==> config.mk <==
export PLATFORM = asap7
export DESIGN_NAME = lcd_hd44780_driver
export DESIGN_NICKNAME = d
export VERILOG_FILES = /design/src/rtl/lcd_pkg.sv /design/src/rtl/lcd_byte_writer.sv /design/src/rtl/lcd_hd44780_driver.sv
export SDC_FILE = /design/constraint.sdc
export NUM_CORES = 1
export LEC_CHECK = 0
export BUFFER_PORTS_ARGS = -buffer_cell BUFx4_ASAP7_75t_R
export CORE_AREA = 1.2 1.2 23.3 23.5
export CORNER = BC
export DETAILED_ROUTE_END_ITERATION = 12
export DIE_AREA = 0 0 24.5 24.7
export GPL_TIMING_DRIVEN = 1
export PLACE_DENSITY = 0.76
export SLEW_MARGIN = 20
export SYNTH_ARGS = -nofsm -noshare
export SYNTH_HDL_FRONTEND = slang
export SYNTH_SLANG_ARGS = --single-unit
==> constraint.sdc <==
# times in ps, capacitances in fF
create_clock -name clk -period 241 [get_ports clk]
set_input_delay 24.1 -clock clk [delete_from_list [all_inputs] [get_ports clk]]
set_output_delay 24.1 -clock clk [all_outputs]
set_load 10 [all_outputs]
==> src/rtl/lcd_pkg.sv <==
// Shared constants for the HD44780 driver: command bytes, sequencer states
// and small helpers for picking init commands and line characters.
package lcd_pkg;

  localparam logic [7:0] CMD_FUNC_SET = 8'h38;
  localparam logic [7:0] CMD_DISP_ON  = 8'h0C;
  localparam logic [7:0] CMD_CLEAR    = 8'h01;
  localparam logic [7:0] CMD_ENTRY    = 8'h06;
  localparam logic [7:0] CMD_LINE1    = 8'h80;
  localparam logic [7:0] CMD_LINE2    = 8'hC0;

  typedef logic [2:0] state_t;
  localparam state_t ST_POWERUP = 3'd0;
  localparam state_t ST_INIT    = 3'd1;
  localparam state_t ST_ADDR1   = 3'd2;
  localparam state_t ST_LINE1   = 3'd3;
  localparam state_t ST_ADDR2   = 3'd4;
  localparam state_t ST_LINE2   = 3'd5;

  function automatic logic [7:0] init_cmd(input logic [1:0] idx);
    logic [7:0] cmd;
    case (idx)
      2'd0:    cmd = CMD_FUNC_SET;
      2'd1:    cmd = CMD_DISP_ON;
      2'd2:    cmd = CMD_CLEAR;
      2'd3:    cmd = CMD_ENTRY;
      default: cmd = CMD_FUNC_SET;
    endcase
    return cmd;
  endfunction

  // Column 0 sits in the top byte, so the byte base is 8 * (15 - col) = {~col, 000}.
  function automatic logic [7:0] line_char(input logic [127:0] line, input logic [3:0] col);
    logic [6:0] base;
    base = {~col, 3'b000};
    return line[base +: 8];
  endfunction

endpackage

==> src/rtl/lcd_byte_writer.sv <==
// Single-byte HD44780 write: latch RS/data, hold setup, pulse EN, then wait
// for the controller to execute; done marks the last wait cycle.
module lcd_byte_writer
  import lcd_pkg::*;
#(
  parameter int unsigned SETUP_CYC = 5,
  parameter int unsigned EN_CYC    = 25,
  parameter int unsigned WAIT_CYC  = 2_500,
  parameter int unsigned CLEAR_CYC = 100_000
) (
  input  logic       clk,
  input  logic       rst_n,
  input  logic       start_i,
  input  logic       rs_i,
  input  logic [7:0] byte_i,
  input  logic       long_wait_i,
  output logic       done_o,
  output logic       lcd_en_o,
  output logic       lcd_rs_o,
  output logic [7:0] lcd_data_o
);

  localparam logic [1:0] PH_IDLE  = 2'd0;
  localparam logic [1:0] PH_SETUP = 2'd1;
  localparam logic [1:0] PH_EN    = 2'd2;
  localparam logic [1:0] PH_WAIT  = 2'd3;

  logic [1:0]  phase_q, phase_d;
  logic [31:0] cnt_q, cnt_d;
  logic        en_q, en_d;
  logic        rs_q, rs_d;
  logic [7:0]  data_q, data_d;
  logic        long_q, long_d;
  logic [31:0] wait_lim_s;
  logic        done_s;

  assign wait_lim_s = long_q ? 32'(CLEAR_CYC) : 32'(WAIT_CYC);
  assign done_s     = (phase_q == PH_WAIT) && (cnt_q == wait_lim_s - 32'd1);

  // Phase sequencing and bus latching
  always_comb begin
    phase_d = phase_q;
    cnt_d   = cnt_q;
    en_d    = en_q;
    rs_d    = rs_q;
    data_d  = data_q;
    long_d  = long_q;
    case (phase_q)
      PH_IDLE: begin
        if (start_i) begin
          rs_d    = rs_i;
          data_d  = byte_i;
          long_d  = long_wait_i;
          phase_d = PH_SETUP;
          cnt_d   = 32'd0;
        end else begin
          cnt_d = 32'd0;
        end
      end
      PH_SETUP: begin
        if (cnt_q == 32'(SETUP_CYC) - 32'd1) begin
          phase_d = PH_EN;
          cnt_d   = 32'd0;
          en_d    = 1'b1;
        end else begin
          cnt_d = cnt_q + 32'd1;
        end
      end
      PH_EN: begin
        if (cnt_q == 32'(EN_CYC) - 32'd1) begin
          phase_d = PH_WAIT;
          cnt_d   = 32'd0;
          en_d    = 1'b0;
        end else begin
          cnt_d = cnt_q + 32'd1;
        end
      end
      PH_WAIT: begin
        if (done_s) begin
          phase_d = PH_IDLE;
          cnt_d   = 32'd0;
        end else begin
          cnt_d = cnt_q + 32'd1;
        end
      end
      default: begin
        phase_d = PH_IDLE;
        cnt_d   = 32'd0;
        en_d    = 1'b0;
      end
    endcase
  end

  // State registers; EN drops the moment reset asserts
  always_ff @(posedge clk or negedge rst_n) begin
    if (!rst_n) begin
      phase_q <= PH_IDLE;
      cnt_q   <= 32'd0;
      en_q    <= 1'b0;
      rs_q    <= 1'b0;
      data_q  <= 8'h00;
      long_q  <= 1'b0;
    end else begin
      phase_q <= phase_d;
      cnt_q   <= cnt_d;
      en_q    <= en_d;
      rs_q    <= rs_d;
      data_q  <= data_d;
      long_q  <= long_d;
    end
  end

  assign done_o     = done_s;
  assign lcd_en_o   = en_q;
  assign lcd_rs_o   = rs_q;
  assign lcd_data_o = data_q;

endmodule

==> src/rtl/lcd_hd44780_driver.sv <==
// HD44780 8-bit driver: one-time power-up/init, then endless refresh of two
// 16-character lines from a per-frame snapshot of L1/L2.
module lcd_hd44780_driver
  import lcd_pkg::*;
#(
  parameter int unsigned POWERUP_CYC = 1_000_000,
  parameter int unsigned SETUP_CYC   = 5,
  parameter int unsigned EN_CYC      = 25,
  parameter int unsigned WAIT_CYC    = 2_500,
  parameter int unsigned CLEAR_CYC   = 100_000
) (
  input  logic         clk,
  input  logic         rst_n,
  input  logic [127:0] L1,
  input  logic [127:0] L2,
  output logic         lcd_rs,
  output logic         lcd_rw,
  output logic         lcd_en,
  output logic [7:0]   lcd_data,
  output logic         init_done,
  output logic         frame_done
);

  state_t         state_q, state_d;
  logic [31:0]    pwr_cnt_q, pwr_cnt_d;
  logic [1:0]     init_idx_q, init_idx_d;
  logic [3:0]     col_q, col_d;
  logic [127:0]   snap1_q, snap1_d;
  logic [127:0]   snap2_q, snap2_d;
  logic           start_q, start_d;
  logic           init_done_q, init_done_d;

  logic           done_s;
  logic           rs_s;
  logic           long_s;
  logic [7:0]     byte_s;

  // Byte selection for the current sequencer step
  always_comb begin
    rs_s   = 1'b0;
    long_s = 1'b0;
    byte_s = 8'h00;
    case (state_q)
      ST_INIT: begin
        byte_s = init_cmd(init_idx_q);
        long_s = (init_idx_q == 2'd2);
      end
      ST_ADDR1: byte_s = CMD_LINE1;
      ST_LINE1: begin
        rs_s   = 1'b1;
        byte_s = line_char(snap1_q, col_q);
      end
      ST_ADDR2: byte_s = CMD_LINE2;
      ST_LINE2: begin
        rs_s   = 1'b1;
        byte_s = line_char(snap2_q, col_q);
      end
      default: byte_s = 8'h00;
    endcase
  end

  // Sequencer: start is a one-cycle pulse issued the cycle after each done
  always_comb begin
    state_d     = state_q;
    pwr_cnt_d   = pwr_cnt_q;
    init_idx_d  = init_idx_q;
    col_d       = col_q;
    snap1_d     = snap1_q;
    snap2_d     = snap2_q;
    start_d     = 1'b0;
    init_done_d = init_done_q;
    case (state_q)
      ST_POWERUP: begin
        if (pwr_cnt_q == 32'(POWERUP_CYC) - 32'd1) begin
          state_d   = ST_INIT;
          pwr_cnt_d = 32'd0;
          start_d   = 1'b1;
        end else begin
          pwr_cnt_d = pwr_cnt_q + 32'd1;
        end
      end
      ST_INIT: begin
        if (done_s) begin
          start_d = 1'b1;
          if (init_idx_q == 2'd3) begin
            state_d     = ST_ADDR1;
            init_idx_d  = 2'd0;
            init_done_d = 1'b1;
          end else begin
            init_idx_d = init_idx_q + 2'd1;
          end
        end else begin
          init_idx_d = init_idx_q;
        end
      end
      ST_ADDR1: begin
        // Snapshot once per frame so mid-frame edits never tear the display
        if (start_q) begin
          snap1_d = L1;
          snap2_d = L2;
        end else begin
          snap1_d = snap1_q;
        end
        if (done_s) begin
          state_d = ST_LINE1;
          col_d   = 4'd0;
          start_d = 1'b1;
        end else begin
          col_d = col_q;
        end
      end
      ST_LINE1: begin
        if (done_s) begin
          col_d   = col_q + 4'd1;
          start_d = 1'b1;
          if (col_q == 4'd15) begin
            state_d = ST_ADDR2;
          end else begin
            state_d = ST_LINE1;
          end
        end else begin
          col_d = col_q;
        end
      end
      ST_ADDR2: begin
        if (done_s) begin
          state_d = ST_LINE2;
          start_d = 1'b1;
        end else begin
          state_d = ST_ADDR2;
        end
      end
      ST_LINE2: begin
        if (done_s) begin
          col_d   = col_q + 4'd1;
          start_d = 1'b1;
          if (col_q == 4'd15) begin
            state_d = ST_ADDR1;
          end else begin
            state_d = ST_LINE2;
          end
        end else begin
          col_d = col_q;
        end
      end
      default: state_d = ST_POWERUP;
    endcase
  end

  // Sequencer registers
  always_ff @(posedge clk or negedge rst_n) begin
    if (!rst_n) begin
      state_q     <= ST_POWERUP;
      pwr_cnt_q   <= 32'd0;
      init_idx_q  <= 2'd0;
      col_q       <= 4'd0;
      snap1_q     <= 128'd0;
      snap2_q     <= 128'd0;
      start_q     <= 1'b0;
      init_done_q <= 1'b0;
    end else begin
      state_q     <= state_d;
      pwr_cnt_q   <= pwr_cnt_d;
      init_idx_q  <= init_idx_d;
      col_q       <= col_d;
      snap1_q     <= snap1_d;
      snap2_q     <= snap2_d;
      start_q     <= start_d;
      init_done_q <= init_done_d;
    end
  end

  lcd_byte_writer #(
    .SETUP_CYC (SETUP_CYC),
    .EN_CYC    (EN_CYC),
    .WAIT_CYC  (WAIT_CYC),
    .CLEAR_CYC (CLEAR_CYC)
  ) u_writer (
    .clk         (clk),
    .rst_n       (rst_n),
    .start_i     (start_q),
    .rs_i        (rs_s),
    .byte_i      (byte_s),
    .long_wait_i (long_s),
    .done_o      (done_s),
    .lcd_en_o    (lcd_en),
    .lcd_rs_o    (lcd_rs),
    .lcd_data_o  (lcd_data)
  );

  // Decoded from registers so the pulse lands exactly on the last character's done
  assign frame_done = done_s && (state_q == ST_LINE2) && (col_q == 4'd15);
  assign init_done  = init_done_q;
  assign lcd_rw     = 1'b0;

endmodule

Word level (Yosys, flattened, before mapping)
Index checks and enable logic that the tools add are counted.
{ "word_totals": {"regBits": 344, "word_cells": 102, "inputBits": 258} }
{ "op_classes": {"n_addsub": 5, "eq_ne": 27, "shifts": 2, "mux": 35, "reduce_logical": 18, "n_bitwise": 1} }
{ "op_table": {"columns": ["cell", "n"], "rows": [
  ["128-bit by 8-bit indexed part select with 8-bit output", 2],
  ["32-bit 2-to-1 mux", 4],
  ["32-bit case mux with 4 select lines", 1],
  ["32-bit by 1-bit adder with 32-bit output, second input constant", 2],
  ["8-bit case mux with 5 select lines", 1],
  ["32-bit by 20-bit equality test with 1-bit output, second input constant", 1],
  ["32-bit by 3-bit equality test with 1-bit output, second input constant", 1],
  ["32-bit equality test", 1],
  ["32-bit by 5-bit equality test with 1-bit output, second input constant", 1],
  ["8-bit case mux with 4 select lines", 1],
  ["32-bit by 1-bit subtractor with 32-bit output, second input constant", 1],
  ["3-bit 2-to-1 mux", 8],
  ["3-bit case mux with 6 select lines", 1],
  ["17-bit 2-to-1 mux", 1],
  ["2-bit inequality test, second input constant", 8],
  ["2-bit 2-to-1 mux", 5],
  ["3-bit AND reduction", 3],
  ["2-bit equality test, second input constant", 4],
  ["4-bit 2-to-1 mux", 2],
  ["2-bit case mux with 4 select lines", 1],
  ["4-bit case mux with 2 select lines", 1],
  ["1-bit 2-to-1 mux", 7],
  ["3-bit by 2-bit equality test with 1-bit output, second input constant", 2],
  ["3-bit equality test, second input constant", 2],
  ["17 further kinds", 27]
]} }

Depth between registers and ports, before layout
Gate-level depths: netlist of the first run.
{ "depth": {"word_depth": 6, "mapped_depth": 9, "depth_no_buf": 6} }

Hierarchy
From an unflattened synthesis of the first run, not the netlist that was laid out.
{ "unflattened": {"cells_unflattened": 1730, "hier_area_um2": 256.914} }
{ "modules_own_cells": {"columns": ["module", "cells_per_inst", "seq_area_each_um2", "area_each_um2", "n_inst"], "rows": [
  ["lcd_hd44780_driver", 1508, 113.345, 223.541, 1],
  ["lcd_byte_writer", 222, 17.059, 33.374, 1]
]} }

Worst setup path after synthesis of the first run
OpenSTA, ideal clock, no wires.
{ "synth_timing": {"kind": "reg2reg", "start": "register pwr_cnt_q[0]", "end": "register pwr_cnt_q[31]", "synth_period_minus_slack_ps": 277.8, "arrival_time_ps": 263.1, "path_stages_with_launch": 8, "t_required_ps": 226.3, "slack_ps": -36.8, "n_path_buf": 1, "cell_sequence": "DFFASRHQNx1 OR3x2 OR4x1 BUFx3 OR4x1 OR4x1 OR5x1 XOR2x2"} }
{ "synth_between": {"elab_chain_cells": 2} }
{ "synth_rtl": {"columns": ["element", "line_no", "source"], "rows": [
  ["from (decl)", "lcd_hd44780_driver.sv:25", "logic [31:0] pwr_cnt_q, pwr_cnt_d;"],
  ["from (signal assigned)", "lcd_hd44780_driver.sv:163", "pwr_cnt_q <= pwr_cnt_d;"],
  ["32-bit by 1-bit adder with 32-bit output or 32-bit by 20-bit equality test with 1-bit output (tied branches)", "lcd_hd44780_driver.sv:79, lcd_hd44780_driver.sv:74", null],
  ["32-bit 2-to-1 mux (*)", "lcd_hd44780_driver.sv:74", "if (pwr_cnt_q == 32'(POWERUP_CYC) - 32'd1) begin"]
]} }
Mark *: on every way between the ends. The rest lies on a longest branch, timed or not.
A chain may end at the register's enable or synchronous reset.

Worst setup path in the final report of the first run
{ "layout_timing": {"start": "register u_writer.cnt_q[1]", "end": "output frame_done"} }
{ "layout_between": {"elab_chain_cells": 4} }
{ "layout_rtl": {"columns": ["element", "line_no", "source"], "rows": [
  ["from (decl)", "lcd_byte_writer.sv:29", "logic [31:0] cnt_q, cnt_d;"],
  ["from (signal assigned)", "lcd_byte_writer.sv:105", "cnt_q <= cnt_d;"],
  ["32-bit equality test", "lcd_byte_writer.sv:38", "assign done_s = (phase_q == PH_WAIT) && (cnt_q == wait_lim_s - 32'd1);"],
  ["1-bit logical AND", "lcd_byte_writer.sv:38", null],
  ["1-bit logical AND (2 in a row)", "lcd_hd44780_driver.sv:192", "assign frame_done = done_s && (state_q == ST_LINE2) && (col_q == 4'd15);"],
  ["to (decl)", "lcd_hd44780_driver.sv:21", "output logic frame_done"]
]} }
Every way passes these cells.

==> metrics.txt, run 1 <==
outcome=finished with violations; failing checks=negative setup slack; Crit. Startpoint=u_writer.cnt_q[1]$_DFF_PN0_; final hold violations=0; # clock sinks=344; core area=488 um2; switching power share of the total=30.5%; post-place setup slack=-0.776 ps; internal power=2.22 mW; Mapped Cells=1,712; Setup WS post-layout=-47.0 ps; WS Path Type=reg -> out; routability cong.=0.606; Max Fclk=3.47 GHz; register area share after synthesis=50.9%; Synth Area per Inst=0.150 um2; worst path arrival time=264 ps; Die ar.=605 um2; # IOs=271; VDD IR max=0.00966 V; setup violators final=53; first-pass GRT wire length=10,900 um; #FFs+latches synth=344; launching point of the worst reg2reg path=state_q[0]$_DFFE_PN0P_; die height=24.7 um; Synth Flop Type=DFFASRHQNx1; share of the synthesized area in the top cell type=50.9%; Switch Pwr=0.973 mW; Fin Hold WS=2.14 ps; combinational share of power=14.6%; skew final=8.41 ps; RR Endpoint=snap2_q[19]$_DFFE_PN0P_; Least-Margin Pin Slew=184 ps; nets@finish=3,396; DR vias/cell=7.19; unrepaired setup endpoints after global routing=yes; most frequent cell on the critical path=AND4x1; startpoint types=register; Worst-path clk slew=15 ps; leakage power=228 nW; synth top area cells=DFFASRHQNx1 51%, AO21x1 13%, NOR2x1 8.9%, AND2x2 5.2%, BUFx2 3.3%; later-pin clock latency in the skew report=72 ps; total gr overflow=0; Syn. warnings=1; Fillers=1,941; H-tree levels=1; share of layout cells above drive strength 1=47.4%; DRT iter0 DRCs=694; worst reg-to-reg setup slack=-8 ps; Tmin final=288 ps; Antenna Cells=0; endpoint class of the critical path=output pin; Layout area overhead=46.7%; largest net degree at the start of global routing=61; crit-path cells=BUFx3, OR4x1, AO21x1, AOI211x1, AND4x1, AND4x1, BUFx6f; CP max stage delay=45 ps; Clk pwr share=49.1%; clock buffer count from CTS=19; crit-path max FO=2; hold crit path type=in -> async; I/O Buffers=269; All-Layer GR Usage=13.9%; PwrDens=8490 nW/um2; mapped cell area=256 um2; max_slew headroom=42.5%; die width=24.5 um; DRT Wirelength=8060 um; Wirelength per Cell=2.43 um; count of pins over their slew limit=0; DR pass1 iterations=5; power share of the sequential group=36.3%; vias in the first global route=20,300; Row Count=82; DRC viols=0; Clk Tree Root Cell=BUFx8; largest area contributor in the netlist=DFFASRHQNx1; FF-to-FF path depth=8; Final ANT Viol Nets=0; hpwl dp=4740 um; CTS tree=done; Post-synth ARST share=100%; Req. time, crit path=217 ps; Max Cap Violations=0; routed vias=23,800; Slowest cell on crit path=DFFASRHQNx1; crit share post-route=119%; starting density of the core=52.5%; library cells used by synthesis=42; largest buffer count on any clock path=3
worst max-delay path, delay by kind of cell (launching register included):
| family | cells | cell delay [ps] |
|---|---|---|
| AO/OA/AOI/OAI | 2 | 32 |
| buffers and inverters | 2 | 37 |
| flip-flops | 1 | 45 |
| AND/OR/NAND/NOR | 3 | 79 |
repair_timing:
action                                  CTS  global route
pin swaps                                11             9
hold buffers                            510           249
hold endpoints to repair                320            87
gates resized for setup                   2            13
setup buffers                             9            12
endpoints found under the setup margin    7            82
cloned                                    1             5
power groups by stage:
stage	clock, mW	sequential, mW	combinational (mW)
after floorplan	0	1.19	0.0510
after global placement	0	1.19	0.263
after detailed placement	0	1.19	0.263
after CTS	1.55	1.16	0.382
after global routing	1.61	1.16	0.484
final	1.57	1.16	0.467
worst max path at each step:
stage,end,slack [ps]
final,frame_done,-47
after global routing,frame_done,-57
after CTS,frame_done,-46
after detailed placement,pwr_cnt_q[31]$_DFFE_PN0P_,-0.8
after global placement,pwr_cnt_q[31]$_DFFE_PN0P_,0.9
after floorplan,pwr_cnt_q[31]$_DFFE_PN0P_,-26
cells by family after synthesis:
logic type	after synthesis	synth area share [%]
AOI/OAI and AO/OA	525	20.0
xor gates and xnor gates	39	2.44
buffers and inverters	169	4.40
DFF	344	50.9
other	2	0.0341
and+or+nand+nor	633	22.2
layout by cell type, fill, tap and decap left out, drive strengths merged, types with 2 or more instances in the layout:
master,n
OA211,34
OR2,19
NAND3,3
AO221,3
NAND2,45
AND5,6
OA21,14
AO22,22
OAI21,23
AOI22,17
OR4,28
AND4,17
AOI211,2
AO33,3
AO21,390
BUF,1208
AO32,4
DFFASRHQN,344
OA22,2
INV,54
NOR2,262
AOI21,3
XNOR2,14
OR3,56
OR5,7
TIEHI,344
AND3,38
AND2,152
XOR2,25
AO222,4
through the flow:
stage	power [mW]	utilization [%]	setup TNS [ps]	instance area [um2]	std cells
after floorplan	1.24	-	-267	271	2055
after global placement	1.45	63.4	0	309	2497
after detailed placement	1.45	63.4	-1.39	309	2497
after CTS	3.10	72.7	-47.0	355	3049
after global routing	3.26	77.1	-204	376	3313
final	3.19	77.1	-181	376	3313
area by class of cell:
| type | count | area [um2] | area share [%] |
|---|---|---|---|
| clock buffers | 25 | 6.62 | 1.76 |
| flip-flops and latches | 344 | 130 | 34.7 |
| repair buffers | 1183 | 102 | 27.0 |
| tie cells | 345 | 15.1 | 4.01 |
| inverters | 47 | 2.10 | 0.558 |
| well taps | 164 | 4.78 | 1.27 |
| multi-input cells | 1198 | 115 | 30.5 |
| clock inverters | 7 | 0.598 | 0.159 |
layer usage:
layer	routed length, um	GRT usage [%]	share of wire [%]
M7	0	0	0
M6	0	0	0
M5	373	2.96	4.6
M4	1160	3.34	14
M3	4240	29.4	53
M2	2290	32.2	28
state kept, by name, indices dropped and copies added (netlist names), 2 cells and up:
register	count
snap2_q	128
u_writer.cnt_q	32
col_q	4
pwr_cnt_q	32
u_writer.phase_q	2
snap1_q	128
u_writer.lcd_data_o	8
state_q	3
init_idx_q	2
cell usage after synthesis (17+ instances only):
library cell	instances
XOR2x2	25
AO21x1	390
AOI22x1	17
OR2x2	19
NAND2x1	45
AND3x1	36
DFFASRHQNx1	344
AND4x1	17
AND2x2	152
OAI21x1	23
OR3x1	53
NOR2x1	262
AO22x1	22
INVx1	47
OR4x1	28
BUFx2	115
OA211x2	34
No activity file was read; power rests on OpenSTA's default activity.
==> inputs of run 2 (changes only) <==
--- a/config.mk
+++ b/config.mk
@@ -8,8 +8,8 @@
 export BUFFER_PORTS_ARGS = -buffer_cell BUFx4_ASAP7_75t_R
-export CORE_AREA = 1.2 1.2 23.3 23.5
+export CORE_AREA = 1.2 1.2 22.2 22.4
 export CORNER = BC
 export DETAILED_ROUTE_END_ITERATION = 12
-export DIE_AREA = 0 0 24.5 24.7
+export DIE_AREA = 0 0 23.4 23.6
 export GPL_TIMING_DRIVEN = 1
-export PLACE_DENSITY = 0.76
+export PLACE_DENSITY = 0.8
 export SLEW_MARGIN = 20
==> constraint.sdc (replaced) <==
# times in ps, capacitances in fF
create_clock -name clk -period 280 [get_ports clk]
set_input_delay 14 -clock clk [delete_from_list [all_inputs] [get_ports clk]]
set_output_delay 14 -clock clk [all_outputs]
set_load 10 [all_outputs]
==> run 2 against run 1 <==
Compared with the run above: first-iteration DRC count increased by 77%; the run still ends with negative setup slack unresolved; clock skew shrank 1.2 ps; largest power group unchanged; sequential share of layout area shrank 1.5 points; utilization up 13 points; highest routed layer is now M7; combinational power rose by 10%; register-to-register slack hardly changed; setup slack better by 39 ps; final cell count is 9.0% higher.
==> metrics.txt, run 2 (same netlist as run 1, synthesis figures left out) <==
outcome=finished with violations; failing checks=negative setup slack; Least-Margin Pin Slew=222 ps (+37.8 ps); largest buffer count on any clock path=3 (unchanged); core area=436 um2 (-11%); Layout area overhead=53.5%; routability cong.=0.613 (+1.1%); Top Registers=snap1_q: 128 flops, snap2_q: 128 flops; Switch Pwr=0.936 mW (-3.8%); hpwl dp=4580 um (-3.3%); max_slew headroom=30.7% (-12 points); Row Count=77 (-6.1%); final hold violations=0 (unchanged); switching power share of the total=30.3% (-0.17 points); I/O Buffers=269 (unchanged); worst path arrival time=350 ps (+86 ps); Worst-path clk slew=14 ps (about the same); Antenna Cells=0 (unchanged); DR pass1 iterations=5 (unchanged); Die ar.=552 um2 (-8.7%); clock buffer count from CTS=41 (+22); routed vias=28,100 (+18%); H-tree levels=2 (+1); # IOs=271 (unchanged); largest net degree at the start of global routing=94 (+54%); CTS tree=done; crit share post-route=103%; Clk pwr share=51.0% (+1.9 points); endpoint class of the critical path=register; share of layout cells above drive strength 1=52.3% (+4.8 points); Max Fclk=3.48 GHz; DRC viols=0 (unchanged); Max Cap Violations=0 (unchanged); nets@finish=3,689 (+8.6%); Tmin final=288 ps; setup_tns=-12.9 ps (+168 ps); All-Layer GR Usage=15.7% (+1.8 points); starting density of the core=58.8% (+6.3 points); internal power=2.15 mW (-3.0%); hold crit path type=in -> reg; die height=23.6 um (-4.5%); vias in the first global route=20,500 (+0.81%); combinational share of power=16.7% (+2.1 points); total gr overflow=0 (unchanged); DRT Wirelength=10,600 um (+31%); DR vias/cell=7.77 (+8.2%); Clk Tree Root Cell=BUFx4; die width=23.4 um (-4.5%); skew final=7.26 ps (-1.15 ps); VDD IR max=0.00470 V (-51%); Hold Startpoint=L1[15]; DRT iter0 DRCs=1,229 (+77%); RR Endpoint=snap1_q[85]$_DFFE_PN0P_; commonest non-fill, non-tap cell in the layout=BUFx2; worst reg-to-reg setup slack=-8 ps (about the same); count of pins over their slew limit=0 (unchanged); leakage power=229 nW (+0.64%); Final ANT Viol Nets=0 (unchanged); WS Path Type=reg -> reg; hold path depth=6; Req. time, crit path=342 ps (+125 ps); Hold EP=snap1_q[15]$_DFFE_PN0P_; unrepaired setup endpoints after global routing=yes; launching point of the worst reg2reg path=state_q[1]$_DFFE_PN0P_; first-pass GRT wire length=11,200 um (+2.7%); crit-path max FO=93 (+91); commonest non-fill, non-tap cells in the layout=1,111 x BUFx2, 390 x AO21x1, 344 x DFFASRHQNx1, 344 x TIEHIx1, 272 x BUFx4; Setup WS post-layout=-7.75 ps (+39.2 ps); power share of the sequential group=32.4% (-3.9 points); PwrDens=7850 nW/um2 (-7.5%); startpoint types=register; final core utilization=90.3% (+13 points); setup violators final=2 (-96%); # clock sinks=344 (unchanged); FF-to-FF path depth=8 (unchanged); Wirelength per Cell=2.93 um (+21%); later-pin clock latency in the skew report=82 ps (+10 ps)
[run 2: critical path: stages (launching register included)]
cell and delay [ps]:
DFFASRHQNx1 44, BUFx3 22, INVx1 23, AND4x2 46, BUFx24 30, AND2x2 28, BUFx2 14, AO21x1 12
BUFx2 14
[run 2: worst max-delay path by stage]
stage	from	to	slack [ps]	cells after the start
floorplan	pwr_cnt_q[0]$_DFFE_PN0P_	pwr_cnt_q[31]$_DFFE_PN0P_	2	7
global placement	pwr_cnt_q[11]$_DFFE_PN0P_	pwr_cnt_q[31]$_DFFE_PN0P_	15	6
detailed placement	pwr_cnt_q[11]$_DFFE_PN0P_	pwr_cnt_q[31]$_DFFE_PN0P_	13	6
CTS	u_writer.cnt_q[0]$_DFF_PN0_	frame_done	-9	7
global route	col_q[0]$_DFFE_PN0P_	frame_done	-14	5
finish	state_q[1]$_DFFE_PN0P_	snap1_q[85]$_DFFE_PN0P_	-8	8
[run 2: layout make-up]
| cell class | instances | area (um2) |
|---|---|---|
| tie | 345 | 15.1 |
| multi-input combinational | 1197 | 115 |
| sequential | 344 | 130 |
| timing repair buffer | 1455 | 117 |
| inverter | 47 | 2.11 |
| clock inverter | 2 | 0.146 |
| fill | 935 | 42.1 |
| tap | 154 | 4.49 |
| clock buffer | 67 | 9.62 |
[run 2: stage by stage]
stage	instance area, um2	cells	hold WS [ps]	setup WS [ps]	power [mW]
2_1_floorplan	271	2055	-2.90	2.21	1.07
3_3_place_gp	302	2428	22.0	15.3	1.25
3_5_place_dp	302	2428	23.3	12.6	1.25
4_1_cts	349	3012	-46.0	-8.79	2.83
5_1_grt	393	3611	-1.85	-14.0	3.12
6_report	393	3611	0.307	-7.75	3.09
[run 2: power by group through the flow]
| stage | Clock, mW | Combinational, mW | Sequential, mW |
|---|---|---|---|
| CTS | 1.50 | 0.326 | 1.00 |
| global route | 1.60 | 0.525 | 1.00 |
| global placement | 0 | 0.224 | 1.03 |
| floorplan | 0 | 0.0439 | 1.03 |
| finish | 1.57 | 0.514 | 1.00 |
| detailed placement | 0 | 0.224 | 1.03 |
[run 2: repair_timing]
action | 4_1_cts | 5_1_grt
endpoints found under the hold margin | 473 | 264
endpoints found under the setup margin | 1 | 23
hold buffers | 503 | 591
gates resized for setup | 4 | 7
setup buffers | 12 | 11
pin swaps | 3 | 7
[run 2: routing by layer]
layer | up-vias | wire length, um | GRT usage, %
M7 | - | 10 | 0
M6 | 2 | 21 | 0
M3 | 4435 | 5220 | 33.6
M2 | 13900 | 2380 | 33.4
M1 | 8950 | - | -
M4 | 780 | 2100 | 5.08
M5 | 32 | 865 | 4.60
==> inputs of run 3 (changes only) <==
CORE_AREA = 1 1 21.8 22   (was 1.2 1.2 22.2 22.4)
CTS_BUF_LIST = BUFx8_ASAP7_75t_R   (was unset)
DIE_AREA = 0 0 22.8 23   (was 0 0 23.4 23.6)
PLACE_DENSITY = 0.81   (was 0.8)
==> run 3 against run 2 <==
Compared with the run above: the flow still finishes with violations (negative setup slack); sequential share of layout area up 2.0 points; critical path depth down 1; sequential power about the same; via count down 11%; clock-buffer cell count down 17; routed wire length down 16%; total power down 4.4%; flip-flop and latch count unchanged.
==> metrics.txt, run 3 (same netlist as run 1, synthesis figures left out) <==
nets@finish=3,369 (-8.7%); startpoint types=register; DRC viols=0 (unchanged); dpl cell area=303 um2 (+0.31%); Worst-path clk slew=12 ps (about the same); hold crit path type=in -> async; starting density of the core=59.5% (+0.61 points); routed vias=24,900 (-11%); Antenna Cells=0 (unchanged); Least-Margin Pin Slew=196 ps (-26.2 ps); Max Fclk=3.19 GHz (-8.3%); first-pass GRT wire length=11,400 um (+1.9%); commonest non-fill, non-tap cells in the layout=773 x BUFx2, 390 x AO21x1, 344 x DFFASRHQNx1, 344 x TIEHIx1, 267 x BUFx4; core area=431 um2 (-1.0%); crit-path max FO=80 (-14%); VDD IR max=0.00592 V (+26%); max_slew headroom=38.9% (+8.2 points); share of layout cells above drive strength 1=46.9% (-5.4 points); Fin Hold WS=1.89 ps (+1.58 ps); vias in the first global route=21,000 (+2.4%); Clk Tree Root Cell=BUFx8; CTS tree=done; Top Registers=snap1_q: 128 flops, snap2_q: 128 flops; WL M2=2150 um (-9.8%); outcome=finished with violations; routability cong.=0.600 (-2.2%); All-Layer GR Usage=16.9% (+1.2 points); # clock sinks=344 (unchanged); leakage power=216 nW (-5.9%); Max Cap Violations=0 (unchanged); H-tree levels=2 (unchanged); crit share post-route=112% (+9.3 points); hpwl dp=4480 um (-2.3%); Wirelength per Cell=2.69 um (-8.2%); wire length on M3=4560 um (-13%); Setup WS post-layout=-33.9 ps (-26.1 ps); clock buffer count from CTS=41 (unchanged); setup violators final=36 (+34); # IOs=271 (unchanged); uppermost layer routed=M7; WL M4=1630 um (-22%); worst path arrival time=374 ps (+25 ps); die width=22.8 um (-2.6%); Req. time, crit path=340 ps (-2 ps); die height=23 um (-2.5%); largest net degree at the start of global routing=92 (-2.1%); endpoint class of the critical path=register; largest buffer count on any clock path=3 (unchanged); DRT iter0 DRCs=956 (-22%); Layout area overhead=44.6%; DRT Wirelength=8870 um (-16%); Tmin final=314 ps (+26.1 ps); skew final=6.02 ps (-1.24 ps); DR vias/cell=7.55 (-2.9%); PwrDens=7970 nW/um2 (+1.5%); count of pins over their slew limit=0 (unchanged); commonest non-fill, non-tap cell in the layout=BUFx2; Row Count=77 (unchanged); WS Path Type=reg -> reg; post-route design area=371 um2 (-5.8%); final hold violations=0 (unchanged); I/O Buffers=269 (unchanged); failing checks=negative setup slack; later-pin clock latency in the skew report=67 ps (-15 ps); Die ar.=524 um2 (-5.0%); total gr overflow=0 (unchanged); Final ANT Viol Nets=0 (unchanged); DR pass1 iterations=4 (-1)
-- run 3: cell types whose count changed in the layout (fill, tap and decap cells not counted), sizes merged --
cell     change
BUF        -337
CKINVDC      +1
INV         +18
-- run 3: what timing repair did --
| action | in CTS | in global routing |
|---|---|---|
| hold buffers | 504 | 269 |
| hold endpoints to repair | 361 | 102 |
| setup buffers | 13 | 6 |
| pin swaps | 3 | 1 |
| setup endpoints to repair | 1 | 2 |
| resized for setup | 4 | 2 |
-- run 3: cell type report --
class                           instances  area, um2
Timing Repair Buffer                 1135       94.0
Inverter                               47       2.10
Sequential cell                       344        130
Tap cell                              154       4.49
Tie cell                              345       15.1
Multi-Input combinational cell       1197        115
Clock inverter                         21       1.33
Fill cell                            1284       60.4
Clock buffer                           50       8.75
-- run 3: worst paths after layout --
check / start / end / slack, ps / cells past startpoint
max in group asynchronous: rst_n / snap2_q[35]$_DFFE_PN0P_ / 210 / 5
min: rst_n / snap2_q[124]$_DFFE_PN0P_ / 2 / 5
max reg2reg: state_q[1]$_DFFE_PN0P_ / snap2_q[24]$_DFFE_PN0P_ / -34 / 7
min reg2reg: init_done$_DFFE_PN0P_ / init_done$_DFFE_PN0P_ / 38 / 1
max: state_q[1]$_DFFE_PN0P_ / snap2_q[24]$_DFFE_PN0P_ / -34 / 7
min in group clk: L1[40] / snap1_q[40]$_DFFE_PN0P_ / 2 / 5
-- run 3: metrics by stage --
stage	power [mW]	setup slack, ps	std cells	util [%]	setup TNS (ps)
3_5_place_dp	1.25	10.6	2432	70.2	0
6_report	2.95	-33.9	3293	86.0	-521
5_1_grt	3.00	-3.31	3293	86.0	-8.70
2_1_floorplan	1.07	2.21	2055	-	0
3_3_place_gp	1.25	12.2	2432	70.2	0
4_1_cts	2.83	3.23	3020	81.4	0
-- run 3: power breakdown --
part / internal (mW) / switching [mW]
combinational: 0.236 / 0.170
clock: 0.826 / 0.722
sequential: 1.00 / 0
-- run 3: worst max-delay path, stage by stage, from the launching register on --
cell         delay (ps)
DFFASRHQNx1          51
BUFx3                25
INVx1                23
AND4x2               48
BUFx24               29
NOR2x1               27
AO21x1               25
BUFx2                16
-- run 3: layer usage --
metal	track usage, %	up-vias
M6	0	4
M3	35.6	3414
M4	5.62	490
M2	36.0	12600
M5	5.69	12
M1	-	8312
M7	0	-
